--- src/rtl/cpu_arb_pkg.sv ---
// Shared definitions for the CPU memory arbiter: FSM state encoding, owner codes, latency bounds.
package cpu_arb_pkg;

    typedef enum logic [1:0] {
        IDLE  = 2'd0,
        ISSUE = 2'd1,
        WAIT  = 2'd2,
        RESP  = 2'd3
    } arb_state_t;

    localparam logic OWN_FETCH = 1'b0;
    localparam logic OWN_DATA  = 1'b1;

    localparam int RD_LAT_MIN = 1;
    localparam int RD_LAT_MAX = 4;
    localparam int LAT_CW     = 2;

endpackage

--- src/rtl/arb_rr_pick.sv ---
// Combinational winner selection between fetch and data requesters.
module arb_rr_pick
    import cpu_arb_pkg::*;
(
    input  logic f_req,
    input  logic d_req,
    input  logic last_owner,
    input  logic fair,
    output logic grant_valid,
    output logic grant_owner
);

    always_comb begin
        grant_valid = f_req | d_req;
        grant_owner = OWN_FETCH;
        if (f_req && d_req) begin
            // Round-robin hands the grant to whoever did not win last time.
            grant_owner = fair ? ~last_owner : OWN_DATA;
        end else if (d_req) begin
            grant_owner = OWN_DATA;
        end
    end

endmodule

--- src/rtl/cpu_mem_arbiter.sv ---
// Single-port memory arbiter between CPU fetch and load/store paths.
// Optional grant/stall counters are built when CPU_ARB_PERF_EN is defined.
module cpu_mem_arbiter
    import cpu_arb_pkg::*;
#(
    parameter int AW     = 32,
    parameter int DW     = 32,
    parameter int RD_LAT = 1,
    parameter int FAIR   = 1
) (
    input  logic          CLOCK_50,
    input  logic          KEY,
    input  logic          f_req,
    input  logic [AW-1:0] f_addr,
    output logic [DW-1:0] f_rdata,
    output logic          f_ack,
    input  logic          d_req,
    input  logic          d_we,
    input  logic [AW-1:0] d_addr,
    input  logic [DW-1:0] d_wdata,
    output logic [DW-1:0] d_rdata,
    output logic          d_ack,
    output logic          mem_en,
    output logic          mem_we,
    output logic [AW-1:0] mem_addr,
    output logic [DW-1:0] mem_wdata,
    input  logic [DW-1:0] mem_rdata,
    output logic          busy,
    output logic          owner
`ifdef CPU_ARB_PERF_EN
   ,output logic [15:0]   f_grants,
    output logic [15:0]   d_grants,
    output logic [15:0]   stall_cnt
`endif
);

    localparam logic [LAT_CW-1:0] LAT_INIT = LAT_CW'(RD_LAT - 1);

    arb_state_t        r_state, w_next;
    logic              r_owner, r_last_owner, r_we;
    logic [AW-1:0]     r_addr;
    logic [DW-1:0]     r_wdata, r_f_rdata, r_d_rdata;
    logic [LAT_CW-1:0] r_lat_cnt;
    logic              w_grant_valid, w_grant_owner;

    arb_rr_pick u_pick (
        .f_req       (f_req),
        .d_req       (d_req),
        .last_owner  (r_last_owner),
        .fair        (FAIR != 0),
        .grant_valid (w_grant_valid),
        .grant_owner (w_grant_owner)
    );

    always_ff @(posedge CLOCK_50 or negedge KEY) begin
        if (!KEY) begin
            r_state      <= IDLE;
            r_owner      <= OWN_FETCH;
            r_last_owner <= OWN_DATA;
            r_we         <= 1'b0;
            r_addr       <= '0;
            r_wdata      <= '0;
            r_f_rdata    <= '0;
            r_d_rdata    <= '0;
            r_lat_cnt    <= '0;
        end else begin
            r_state <= w_next;
            case (r_state)
                IDLE: begin
                    if (w_grant_valid) begin
                        r_owner      <= w_grant_owner;
                        r_last_owner <= w_grant_owner;
                        if (w_grant_owner == OWN_DATA) begin
                            r_addr  <= d_addr;
                            r_we    <= d_we;
                            r_wdata <= d_wdata;
                        end else begin
                            r_addr <= f_addr;
                            r_we   <= 1'b0;
                        end
                    end
                end
                ISSUE: r_lat_cnt <= LAT_INIT;
                WAIT: begin
                    if (r_lat_cnt == '0) begin
                        if (r_owner == OWN_DATA) r_d_rdata <= mem_rdata;
                        else                     r_f_rdata <= mem_rdata;
                    end else begin
                        r_lat_cnt <= r_lat_cnt - 1'b1;
                    end
                end
                default: ;
            endcase
        end
    end

    always_comb begin
        w_next = r_state;
        case (r_state)
            IDLE:    if (w_grant_valid) w_next = ISSUE;
            ISSUE:   w_next = r_we ? RESP : WAIT;
            WAIT:    if (r_lat_cnt == '0) w_next = RESP;
            RESP:    w_next = IDLE;
            default: w_next = IDLE;
        endcase
    end

    assign mem_en    = (r_state == ISSUE);
    assign mem_we    = mem_en & r_we;
    assign mem_addr  = r_addr;
    assign mem_wdata = r_wdata;
    assign f_ack     = (r_state == RESP) && (r_owner == OWN_FETCH);
    assign d_ack     = (r_state == RESP) && (r_owner == OWN_DATA);
    assign f_rdata   = r_f_rdata;
    assign d_rdata   = r_d_rdata;
    assign busy      = (r_state != IDLE);
    assign owner     = r_owner;

`ifdef CPU_ARB_PERF_EN
    logic [15:0] r_f_grants, r_d_grants, r_stall_cnt;
    logic        w_f_served, w_d_served, w_stall, w_grant_now;

    // A requester counts as served from the cycle it is granted until its ack.
    assign w_grant_now = (r_state == IDLE) && w_grant_valid;
    assign w_f_served  = (r_state == IDLE) ? (w_grant_valid && w_grant_owner == OWN_FETCH)
                                           : (r_owner == OWN_FETCH);
    assign w_d_served  = (r_state == IDLE) ? (w_grant_valid && w_grant_owner == OWN_DATA)
                                           : (r_owner == OWN_DATA);
    assign w_stall     = (f_req && !w_f_served) || (d_req && !w_d_served);

    always_ff @(posedge CLOCK_50 or negedge KEY) begin
        if (!KEY) begin
            r_f_grants  <= '0;
            r_d_grants  <= '0;
            r_stall_cnt <= '0;
        end else begin
            if (w_grant_now && w_grant_owner == OWN_FETCH) r_f_grants <= r_f_grants + 16'd1;
            if (w_grant_now && w_grant_owner == OWN_DATA)  r_d_grants <= r_d_grants + 16'd1;
            if (w_stall && r_stall_cnt != 16'hFFFF)        r_stall_cnt <= r_stall_cnt + 16'd1;
        end
    end

    assign f_grants  = r_f_grants;
    assign d_grants  = r_d_grants;
    assign stall_cnt = r_stall_cnt;
`endif

endmodule

--- config.mk ---
export PLATFORM = ihp-sg13g2
export DESIGN_NAME = cpu_mem_arbiter
export DESIGN_NICKNAME = d
export VERILOG_FILES = /design/src/rtl/cpu_arb_pkg.sv /design/src/rtl/arb_rr_pick.sv /design/src/rtl/cpu_mem_arbiter.sv
export SDC_FILE = /design/constraint.sdc
export NUM_CORES = 1
export LEC_CHECK = 0
export CORE_ASPECT_RATIO = 1.1
export CORE_UTILIZATION = 60
export DETAILED_ROUTE_END_ITERATION = 10
export DONT_BUFFER_PORTS = 1
export HOLD_SLACK_MARGIN = 0.03
export MAX_ROUTING_LAYER = Metal4
export PLACE_DENSITY = 0.8
export RECOVER_POWER = 100
export SLEW_MARGIN = 25
export SYNTH_ARGS = -nofsm -noshare
export SYNTH_HDL_FRONTEND = slang
export SYNTH_SLANG_ARGS = --single-unit
--- constraint.sdc ---
create_clock -name CLOCK_50 -period 1.25 [get_ports CLOCK_50]
set_input_delay 0.125 -clock CLOCK_50 [delete_from_list [all_inputs] [get_ports CLOCK_50]]
set_output_delay 0.125 -clock CLOCK_50 [all_outputs]
set_load 0.01 [all_outputs]
### Word level (Yosys, flattened, before mapping)

Index checks and enable logic that the tools add are counted.

* multiplexer cells: 10
* reduce and logical (&&, ||, !) cells: 13
* add/sub/neg operators: 1
* equality and inequality tests: 6
* bitwise operators: 4

Operators with widths (count)
* $mux 32: 1
* $reduce_and 3->1: 3
* $pmux 2 s4: 1
* $mux 2: 3
* $reduce_and 2->1: 3
* $eq 2x2->1 const B: 2
* $logic_not 2->1: 2
* $mux 1: 4
* $ne 2x2->1 const B: 2
* $pmux 2 s2: 1
* $reduce_bool 2->1: 2
* $logic_and 1x1->1: 3
* $eq 2x1->1 const B: 1
* $ne 2x1->1 const B: 1
* $not 1->1: 2
* $sub 2x1->2 const B: 1
* $and 1x1->1: 1
* $or 1x1->1: 1

* bits in registers: 135
* logic and storage cells: 43
* input port bits: 133
* output and inout port bits: 134

### Longest topological paths before layout

Gate-level depths: netlist of run 1.

* word-level depth: 3
* mapped depth: 7
* depth with buffers taken out: 4

### Hierarchy

A second synthesis of run 1 with hierarchy kept.

* cell total of the unflattened synthesis: 353
* area, all modules: 10461.8 µm²

By module, submodules not included
* cpu_mem_arbiter: seq. area each 6613.5 µm², times used 1, area an instance 10434.6 µm², cells each 350
* arb_rr_pick: seq. area each 0.0 µm², times used 1, area an instance 27.2 µm², cells each 3

### Worst setup path before layout of run 1

OpenSTA, ideal clock, no wires.

* path type: register to register
* start: register r_state[0]
* end: register r_f_rdata[10] (netlist: f_rdata[10])
* path buffers: 2
* required time: 1.128 ns
* setup time: 0.122 ns
* setup slack: 0.129 ns
* arrival: 1.000 ns
* cell stages (with the launch flop): 6
* period minus slack after synthesis: 1.121 ns
* cells stage by stage: dfrbpq_1 -> buf_16 -> nand2b_2 -> nor4_2 -> buf_8 -> mux2_1

* longest elaborated chain between the ends: 2

RTL lines
* start, declared: RTL line cpu_mem_arbiter.sv:39 `arb_state_t r_state, w_next;`
* start signal, assigned: RTL line cpu_mem_arbiter.sv:67 `r_state <= w_next;`
* $eq 2x2->1: RTL line cpu_mem_arbiter.sv:68 `case (r_state)`
* $reduce_and 3->1 (no source line)
* end signal, assigned: RTL line cpu_mem_arbiter.sv:87 `else r_f_rdata <= mem_rdata;`
* end, declared: RTL line cpu_mem_arbiter.sv:42 `logic [DW-1:0] r_wdata, r_f_rdata, r_d_rdata;`

No other way between the ends.
A chain may end at the register's enable or synchronous reset.

### Final worst setup path of run 1

* start: register r_state[0]
* end: output port mem_we

* longest elaborated chain between the ends: 2

RTL lines
* $eq 2x1->1: RTL line cpu_mem_arbiter.sv:108 `assign mem_en = (r_state == ISSUE);`
* named net mem_en: RTL line cpu_mem_arbiter.sv:23 `output logic mem_en,`
* $and 1x1->1: RTL line cpu_mem_arbiter.sv:109 `assign mem_we = mem_en & r_we;`
* end, declared: RTL line cpu_mem_arbiter.sv:24 `output logic mem_we,`

The timed path passes the listed nets, and every way through them passes these cells.

==> flow_summary_export.csv, run 1 <==
group,metric,value,unit
routing,drtPass1Iterations,6,
routing,routed_wl,29.5,mm
die,num_rows,36,
die,die_width,161,um
die,boundaryPins,267,
place,place.gp.congestion,0.820,
layout,final_layout_size_suffix_gt1_share,11.7,%
clock_tree,cts.clk_slew.worst_paths,0.04,ns
global_route,antenna_found_initial,0,
layout,area_delta_synth_final,31.2,%
power,swShare,26.7,%
sta,fin_ws,-0.0368,ns
worst_hold_path,min_path_type,"in -> reg",
global_route,grt_pass1_wl,38.9,mm
power,internal_power,12.7,mW
routing,postRouteAntennaNets,0,
die,start_util,61.2,%
die,die_area,0.0279,sq mm
place,dpl.cell_count,450,
layout,final_cell_count_no_fill,652,
power,p_per_area,1260,mW/mm^2
clock_tree,htree_levels,5,
sta,post-route-min-period,1.29,ns
layout,n_fill_cell,486,
power,p_comb_share,20.9,%
global_route,overflow,0,
sta,min_period_over_period,103,%
global_route,grt_pass1_vias,4587,
global_route,grt_usage,17.5,%
clock_tree,clock-sinks,135,
clock_tree,root_buffer,"buf_4",
power,p_sw,4.63,mW
status,violations,"fanout limit, setup timing",
flow_run,cap_violations,0,
synth,synth_cells,441,
clock_tree,cts_inserted_buffers,49,
synth,synth.top_cells.by_area,"dfrbpq_1 63%, mux2_1 16%, nand4_1 6.7%",
layout,antenna_cells,0,
synth,synth.distinct_cells,23,
power,power.total,17.3,mW
worst_setup_path,start_kind,"register",
sta,rsz0062_at_grt,"true",
die,die_height,173,um
global_route,grt_max_degree,136,
place,place_hpwl,16.9,mm
sta,drv_fanout,3,
clock_tree,clock_latency,0.43,ns
synth,synthTopCellsByCount,"135 x dfrbpq_1, 94 x mux2_1, 64 x nand4_1",
routing,drc,0,
sta,max_freq,777,MHz
die,core_area,0.0170,sq mm
clock_tree,cts_tree,"done",
routing,vias_per_cell,7.56,
clock_tree,cts_setup_buffers,0,
synth,postSynthAreaPerCell,23.7,sq um
sta,final.setup_skew,0.0173,ns
place,io_buffers,0,
sta,relSlewSlack,88.2,%
routing,routedWlPerCell,45.2,um
die,tapCellCount,0,
synth,yosys.area.top_type,"dfrbpq_1",
synth,yosys_warnings,1,
status,outcome,"finished, violations left",
synth,syn_nets,574,
synth,synthFlopType,"dfrbpq_1",
sta,hold_viol_final,0,
clock_tree,cts_buffer_depth,3,
worst_setup_path,path_max_fanout,8,
sta,worst_slew_pin_slew,0.297,ns
sta,finalSetupViolCount,1,
sta,maxSlewViolCount,0,
layout,fin_nets,780,
synth,synthesis.area,0.0104,sq mm
power,p_leak,366,nW
synth,synth_top_area_share,63.4,%
worst_setup_path,cp-end-kind,"output port",
power,p_clk_share,18.6,%
worst_setup_path,cp.required,1.12,ns
power,irDropWorstVdd,0.0263,V
worst_setup_path,arrival,1.16,ns
routing,first_iter_violations,503,
routing,vias,4928,
synth,seq_area_frac_synth,63.4,%
synth,synth.most_common_cell,"dfrbpq_1",
power,seqPwrFrac,60.5,%
synth,synth-seq-cells,135,
worst_setup_path,critPathKind,"reg -> out",
==> worst paths after layout <==
check                      slack, ns              startpoint                   endpoint  cells after the start
setup / recovery               -0.04  r_state[0]$_DFFE_PN0P_                     mem_we                      3
hold / removal                  0.03                   d_req          owner$_DFFE_PN0P_                      3
setup reg to reg                0.03  r_state[0]$_DFFE_PN0P_   mem_addr[14]$_DFFE_PN0P_                      6
hold reg to reg                 0.32        r_we$_DFFE_PN0P_           r_we$_DFFE_PN0P_                      2
max in group asynchronous       0.22                     KEY  mem_wdata[14]$_DFFE_PN0P_                      4
min in group asynchronous       0.42                     KEY     d_rdata[7]$_DFFE_PN0P_                      2
==> registers in the layout, summed over array words and instances (netlist names) <==
name / cells
f_rdata: 32
r_state: 2
r_last_owner: 1
mem_wdata: 32
mem_addr: 32
r_lat_cnt: 2
owner: 1
d_rdata: 32
r_we: 1
==> cell type report <==
| class | count | area (sq um) | area share, % |
|---|---|---|---|
| sequential | 135 | 6620 | 48.3 |
| multi-input combinational | 257 | 3330 | 24.3 |
| timing repair buffer | 199 | 2820 | 20.6 |
| clock buffer | 49 | 856 | 6.26 |
| clock inverter | 7 | 38.1 | 0.278 |
| inverter | 5 | 29.0 | 0.212 |
==> power groups by stage <==
stage                     clock network, mW  logic (mW)  registers [mW]
final                                  3.22        3.62            10.5
after global routing                   3.42        3.88            10.6
after CTS                              3.14        3.16            10.4
after detailed placement                  0        2.92            10.4
after global placement                    0        2.77            10.4
after floorplan                           0        2.55            9.82
==> layout by cell type, fill, tap and decap left out, types with 11 or more instances in the layout <==
| master | instances |
|---|---|
| buf_1 | 48 |
| buf_4 | 36 |
| buf_8 | 19 |
| dfrbpq_1 | 133 |
| dlygate4sd3_1 | 133 |
| inv_1 | 11 |
| mux2_1 | 94 |
| nand3_1 | 35 |
| nand4_1 | 64 |
| o21ai_1 | 39 |
==> metrics by stage <==
step           util, %  setup WS [ns]  cell area, sq um  TNS (ns)  hold WS (ns)
5_1_grt           80.3        -0.0921             13700    -0.139        0.0308
3_3_place_gp      61.1          0.169             10400         0         0.240
3_5_place_dp      61.1         0.0977             10400         0         0.241
6_report          80.3        -0.0368             13700   -0.0368        0.0282
2_1_floorplan        -          0.129             10400         0         0.222
4_1_cts           76.1        -0.0853             13000    -0.168        -0.174
==> logic make-up after synthesis <==
| kind of cell | share of synthesized area (%) |
|---|---|
| buffers and inverters | 4.70 |
| muxes | 16.7 |
| and+or+nand+nor | 11.7 |
| AOI/OAI and AO/OA | 3.48 |
| DFF | 63.4 |
==> repair_timing <==
action,4_1_cts,5_1_grt
resized for setup,1,8
pin swaps,0,1
endpoints found under the hold margin,266,100
setup endpoints to repair,2,2
hold buffers,102,33
==> critical path: stages, from the launching register on <==
cell and delay (ns):
dfrbpq_2 0.22, inv_1 0.08, nor2_1 0.25, and2_1 0.19
==> routing by layer <==
| layer | up-vias | global-route usage, % | wire length, um |
|---|---|---|---|
| Metal4 | 0 | 0.450 | 2160 |
| Metal5 | - | - | 0 |
| Metal1 | 2157 | - | - |
| Metal2 | 2416 | 33.5 | 15100 |
| Metal3 | 355 | 18.3 | 12200 |
No activity file was read; power rests on OpenSTA's default activity.
==> run 2, diff against run 1 <==
--- a/config.mk
+++ b/config.mk
@@ -13,6 +13,7 @@
 export MAX_ROUTING_LAYER = Metal4
 export PLACE_DENSITY = 0.8
 export RECOVER_POWER = 100
+export SKIP_LAST_GASP = 1
 export SLEW_MARGIN = 25
 export SYNTH_ARGS = -nofsm -noshare
 export SYNTH_HDL_FRONTEND = slang
==> run 2 against run 1 <==
Against the previous run: the run still ends with fanout limit, setup timing unresolved; via count decreased by 0.51%; combinational power decreased by 2%; clock skew about the same; register-to-register slack got worse by 0.05 ns; fmax about the same; hold slack got worse by 0.0045 ns; sequential share of layout area increased by 0.096 points; non-clock buffer count unchanged; worst setup slack improved by 0.00086 ns; clock power about the same; utilization decreased by 0.16 points; critical path type unchanged; critical endpoint unchanged; largest power group unchanged.
==> flow_summary_export.csv, run 2 (synthesized netlist as in run 1, its figures left out) <==
group,metric,value,unit
status,outcome,"finished, violations left",
status,violations,"fanout limit, setup timing",
routing,first_iter_violations,507,
global_route,overflow,0,
layout,antenna_cells,0,
worst_setup_path,r2r_slack,-0.02,ns
sta,final.setup_skew,0.0170,ns
sta,fin_hold_ws,0.0237,ns
worst_setup_path,crit_end,"mem_we",
sta,maxSlewViolCount,0,
power,irDropWorstVdd,0.0263,V
power,p_leak,367,nW
clock_tree,cts_inserted_buffers,49,
routing,routedWlPerCell,44.9,um
routing,wl_metal4,2.02,mm
clock_tree,clock_latency,0.43,ns
die,boundaryPins,267,
layout,layout_common_cells,"133 x dfrbpq_1, 133 x dlygate4sd3_1, 94 x mux2_1",
sta,fin_ws,-0.0360,ns
sta,relSlewSlack,88.2,%
layout,area_delta_synth_final,31.0,%
worst_setup_path,reg2reg_from,"r_state[1]$_DFFE_PN0P_",
place,io_buffers,0,
clock_tree,clock-sinks,135,
place,place_hpwl,16.9,mm
die,tapCellCount,0,
worst_setup_path,critPathKind,"reg -> out",
sta,finalSetupViolCount,3,
worst_setup_path,cp-end-kind,"output port",
global_route,antenna_found_initial,0,
clock_tree,cts_buffer_depth,3,
sta,max_freq,778,MHz
routing,routed-wl-metal3,12.2,mm
layout,fin_nets,780,
routing,drtPass1Iterations,4,
sta,post-route-min-period,1.29,ns
sta,worst_slew_pin_slew,0.297,ns
routing,postRouteAntennaNets,0,
clock_tree,htree_levels,5,
worst_setup_path,ff2ff_path_depth,6,
worst_setup_path,r2r-end,"mem_addr[0]$_DFFE_PN0P_",
sta,rsz0062_at_grt,"true",
worst_setup_path,path_max_fanout,8,
clock_tree,root_buffer,"buf_4",
clock_tree,cts_tree,"done",
routing,vias_per_cell,7.52,
place,place.gp.congestion,0.820,
power,p_per_area,1260,mW/mm^2
global_route,grt_usage,17.5,%
global_route,grt_pass1_wl,38.9,mm
layout,final_layout_size_suffix_gt1_share,11.0,%
worst_setup_path,startpoint,"r_state[0]$_DFFE_PN0P_",
flow_run,cap_violations,0,
clock_tree,cts.clk_slew.worst_paths,0.04,ns
sta,min_period_over_period,103,%
sta,hold_viol_final,0,
clock_tree,cts_setup_buffers,0,
die,core_area,0.0170,sq mm
routing,routed_wl,29.3,mm
global_route,grt_pass1_vias,4587,
die,die_width,161,um
global_route,grt_max_degree,136,
die,start_util,61.2,%
worst_setup_path,start_kind,"register",
die,die_height,173,um
place,dpl_cell_area,0.0104,sq mm
worst_hold_path,min_path_type,"in -> reg",
worst_setup_path,arrival,1.16,ns
layout,postLayoutCellArea,0.0137,sq mm
routing,drc,0,
sta,drv_fanout,3,
power,power.total,17.2,mW
worst_setup_path,cp.required,1.12,ns
routing,wl_metal2,15.1,mm
die,num_rows,36,
routing,vias,4903,
die,die_area,0.0279,sq mm
[run 2: cell count changes in the layout (fill, tap and decap cells not counted)]
| cell | change |
|---|---|
| buf_1 | +3 |
| buf_2 | -1 |
| buf_4 | -1 |
| buf_8 | -1 |
| inv_1 | +1 |
| inv_2 | -1 |
[run 2: area by class of cell]
class                   count  area [sq um]
inverters                   5          27.2
clock inverters             7          38.1
flip-flops and latches    135          6620
multi-input cells         257          3330
clock buffers              49           856
repair buffers            199          2790
fillers                   488          3390
[run 2: what timing repair did]
action | in CTS | in global routing
setup endpoints to repair | 2 | 2
gates resized for setup | 1 | 3
hold buffers | 102 | 33
gates cloned | 0 | 0
endpoints found under the hold margin | 266 | 100
[run 2: report_power, final]
part / switching [mW] / internal (mW)
registers: 1.67 / 8.79
logic: 1.63 / 1.93
clock network: 1.29 / 1.92
total: 4.60 / 12.6
[run 2: layer usage]
layer | global-route usage, % | up-vias | part of all wire [%]
Metal1 | - | 2161 | -
Metal3 | 18.3 | 332 | 42
Metal5 | - | - | 0
Metal2 | 33.5 | 2410 | 51
Metal4 | 0.450 | 0 | 6.9
[run 2: worst min-delay path by stage]
stage | cells past startpoint | start | endpoint | slack, ns
final | 3 | d_req | owner$_DFFE_PN0P_ | 0.02
after floorplan | 0 | KEY | d_rdata[0]$_DFFE_PN0P_ | 0.22
after global routing | 3 | d_req | mem_wdata[27]$_DFFE_PN0P_ | 0.03
after CTS | 2 | f_addr[6] | mem_addr[6]$_DFFE_PN0P_ | -0.17
after global placement | 2 | d_we | r_we$_DFFE_PN0P_ | 0.24
after detailed placement | 2 | d_we | r_we$_DFFE_PN0P_ | 0.24
[run 2: metrics by stage]
stage	instances	setup TNS, ns	setup slack [ns]	util [%]
2_1_floorplan	441	0	0.129	-
3_3_place_gp	450	0	0.169	61.1
3_5_place_dp	450	0	0.0977	61.1
4_1_cts	608	-0.168	-0.0853	76.1
5_1_grt	652	-0.325	-0.0961	80.1
6_report	652	-0.0797	-0.0360	80.1
[run 2: worst max-delay path, stage by stage (launching register included)]
cell      delay [ns]
dfrbpq_2        0.23
inv_1           0.08
nor2_1          0.25
and2_1          0.19
==> run 3, diff against run 2 <==
--- a/config.mk
+++ b/config.mk
@@ -6,12 +6,12 @@
 export NUM_CORES = 1
 export LEC_CHECK = 0
 export CORE_ASPECT_RATIO = 1.1
-export CORE_UTILIZATION = 60
+export CORE_UTILIZATION = 30
 export DETAILED_ROUTE_END_ITERATION = 10
 export DONT_BUFFER_PORTS = 1
 export HOLD_SLACK_MARGIN = 0.03
 export MAX_ROUTING_LAYER = Metal4
-export PLACE_DENSITY = 0.8
+export PLACE_DENSITY = 0.45
 export RECOVER_POWER = 100
 export SKIP_LAST_GASP = 1
 export SLEW_MARGIN = 25
==> run 3 against run 2 <==
Against the previous run: the run ends with hold timing, fanout limit unresolved; total power rose by 13%; critical endpoint is now f_ack; fmax rose by 9.3%; largest cell class unchanged; die area rose by 76%; highest routed layer unchanged; critical path type unchanged; first-iteration DRC count fell by 31%; clock-buffer cell count did not move; via count fell by 8.6%; worst setup slack improved by 0.11 ns; utilization fell by 38 points; non-clock buffer count rose by 6.
==> flow_summary_export.csv, run 3 (synthesized netlist as in run 1, its figures left out) <==
group,metric,value,unit
die,boundaryPins,267,
status,violations,"hold timing, fanout limit",
place,place_hpwl,18.1,mm
clock_tree,clock-sinks,135,
status,outcome,"finished, violations left",
routing,vias,4479,
layout,final_layout_size_suffix_gt1_share,12.6,%
sta,finalSetupViolCount,0,
clock_tree,root_buffer,"buf_8",
layout,layout_common_cells,"135 x dfrbpq_1, 133 x dlygate4sd3_1, 94 x mux2_1",
clock_tree,htree_levels,5,
routing,wl_metal4,587,um
sta,final.setup_skew,0.0200,ns
sta,fin_hold_ws,-0.125,ns
worst_setup_path,critPathKind,"reg -> out",
sta,rsz0062_at_grt,"true",
routing,vias_per_cell,6.81,
layout,final_util,42.4,%
die,die_width,213,um
layout,antenna_cells,0,
clock_tree,cts_tree,"done",
place,dpl.cell_count,453,
layout,fin_nets,786,
place,place.gp.congestion,0.779,
sta,maxSlewViolCount,0,
routing,wl_metal2,12.9,mm
sta,hold_viol_final,135,
routing,routed-wl-metal3,13.3,mm
die,start_util,30.6,%
worst_setup_path,start_kind,"register",
routing,drtPass1Iterations,4,
clock_tree,cts_buffer_depth,3,
routing,first_iter_violations,350,
worst_setup_path,reg2reg_from,"r_state[1]$_DFFE_PN0P_",
worst_setup_path,cp-end-kind,"output port",
worst_setup_path,path_max_fanout,5,
sta,drv_fanout,1,
layout,area_delta_synth_final,38.7,%
die,tapCellCount,0,
die,die_area,0.0491,sq mm
flow_run,cap_violations,0,
power,p_per_area,1340,mW/mm^2
sta,fin_tns_setup,0,ns
die,die_height,231,um
place,dpl_cell_area,0.0106,sq mm
clock_tree,clock_latency,0.38,ns
sta,relSlewSlack,88.2,%
clock_tree,cts.clk_slew.worst_paths,0.02,ns
clock_tree,cts_inserted_buffers,49,
layout,final_cell_count_no_fill,658,
global_route,grt_usage,9.31,%
global_route,grt_max_degree,136,
sta,post-route-min-period,1.18,ns
global_route,overflow,0,
sta,worst_slew_pin_slew,0.296,ns
die,core_area,0.0341,sq mm
worst_setup_path,cp.required,1.12,ns
global_route,grt_pass1_vias,4516,
power,p_leak,1380,nW
routing,postRouteAntennaNets,0,
place,dpl_worst_slack,-0.0494,ns
layout,postLayoutCellArea,0.0145,sq mm
power,irDropWorstVdd,0.0115,V
sta,min_period_over_period,94.1,%
routing,routedWlPerCell,40.7,um
worst_setup_path,arrival,1.05,ns
die,num_rows,51,
worst_setup_path,r2r_slack,0.09,ns
worst_setup_path,r2r-end,"f_rdata[30]$_DFFE_PN0P_",
place,io_buffers,0,
worst_hold_path,min_path_type,"in -> async",
routing,routed_wl,26.8,mm
sta,max_freq,850,MHz
power,power.total,19.4,mW
worst_setup_path,ff2ff_path_depth,6,
sta,fin_ws,0.0738,ns
global_route,antenna_found_initial,0,
routing,drc,0,
layout,final_common_cell,"dfrbpq_1",
global_route,grt_pass1_wl,37.0,mm
## run 3: repair_timing
| item | CTS | global route |
|---|---|---|
| hold buffers | 103 | 30 |
| pin swaps | 0 | 1 |
| setup endpoints to repair | 10 | 65 |
| setup buffers | 0 | 5 |
| endpoints found under the hold margin | 207 | 109 |
| gates resized for setup | 3 | 10 |
## run 3: worst max-delay path: stages, from the launching register on
cell	delay [ns]
dfrbpq_1	0.20
buf_1	0.13
inv_1	0.08
nor3_1	0.27
## run 3: routing by layer
metal	part of all wire, %	track usage (%)
Metal2	48	15.0
Metal4	2.2	0
Metal3	50	12.2
Metal5	0	-
## run 3: worst max path at each step
| stage | start | end | slack, ns |
|---|---|---|---|
| global route | r_state[0]$_DFFE_PN0P_ | f_ack | -0.07 |
| global placement | r_state[1]$_DFFE_PN0P_ | d_rdata[11]$_DFFE_PN0P_ | 0.08 |
| detailed placement | r_state[1]$_DFFE_PN0P_ | f_rdata[4]$_DFFE_PN0P_ | -0.05 |
| CTS | r_state[0]$_DFFE_PN0P_ | busy | 0.009 |
| floorplan | r_state[0]$_DFFE_PN0P_ | f_rdata[10]$_DFFE_PN0P_ | 0.13 |
| finish | r_state[0]$_DFFE_PN0P_ | f_ack | 0.07 |
## run 3: power breakdown
part           switching (mW)  total, mW  internal (mW)
clock                    1.60       5.41           3.81
sequential               1.54       10.4           8.81
combinational            1.47       3.68           2.21
## run 3: cell type report
class                           instances  area [sq um]
Fill cell                            1906         19700
Inverter                                5          29.0
Multi-Input combinational cell        257          3340
Sequential cell                       135          6610
Timing Repair Buffer                  205          2950
Clock inverter                          7          38.1
Clock buffer                           49          1500
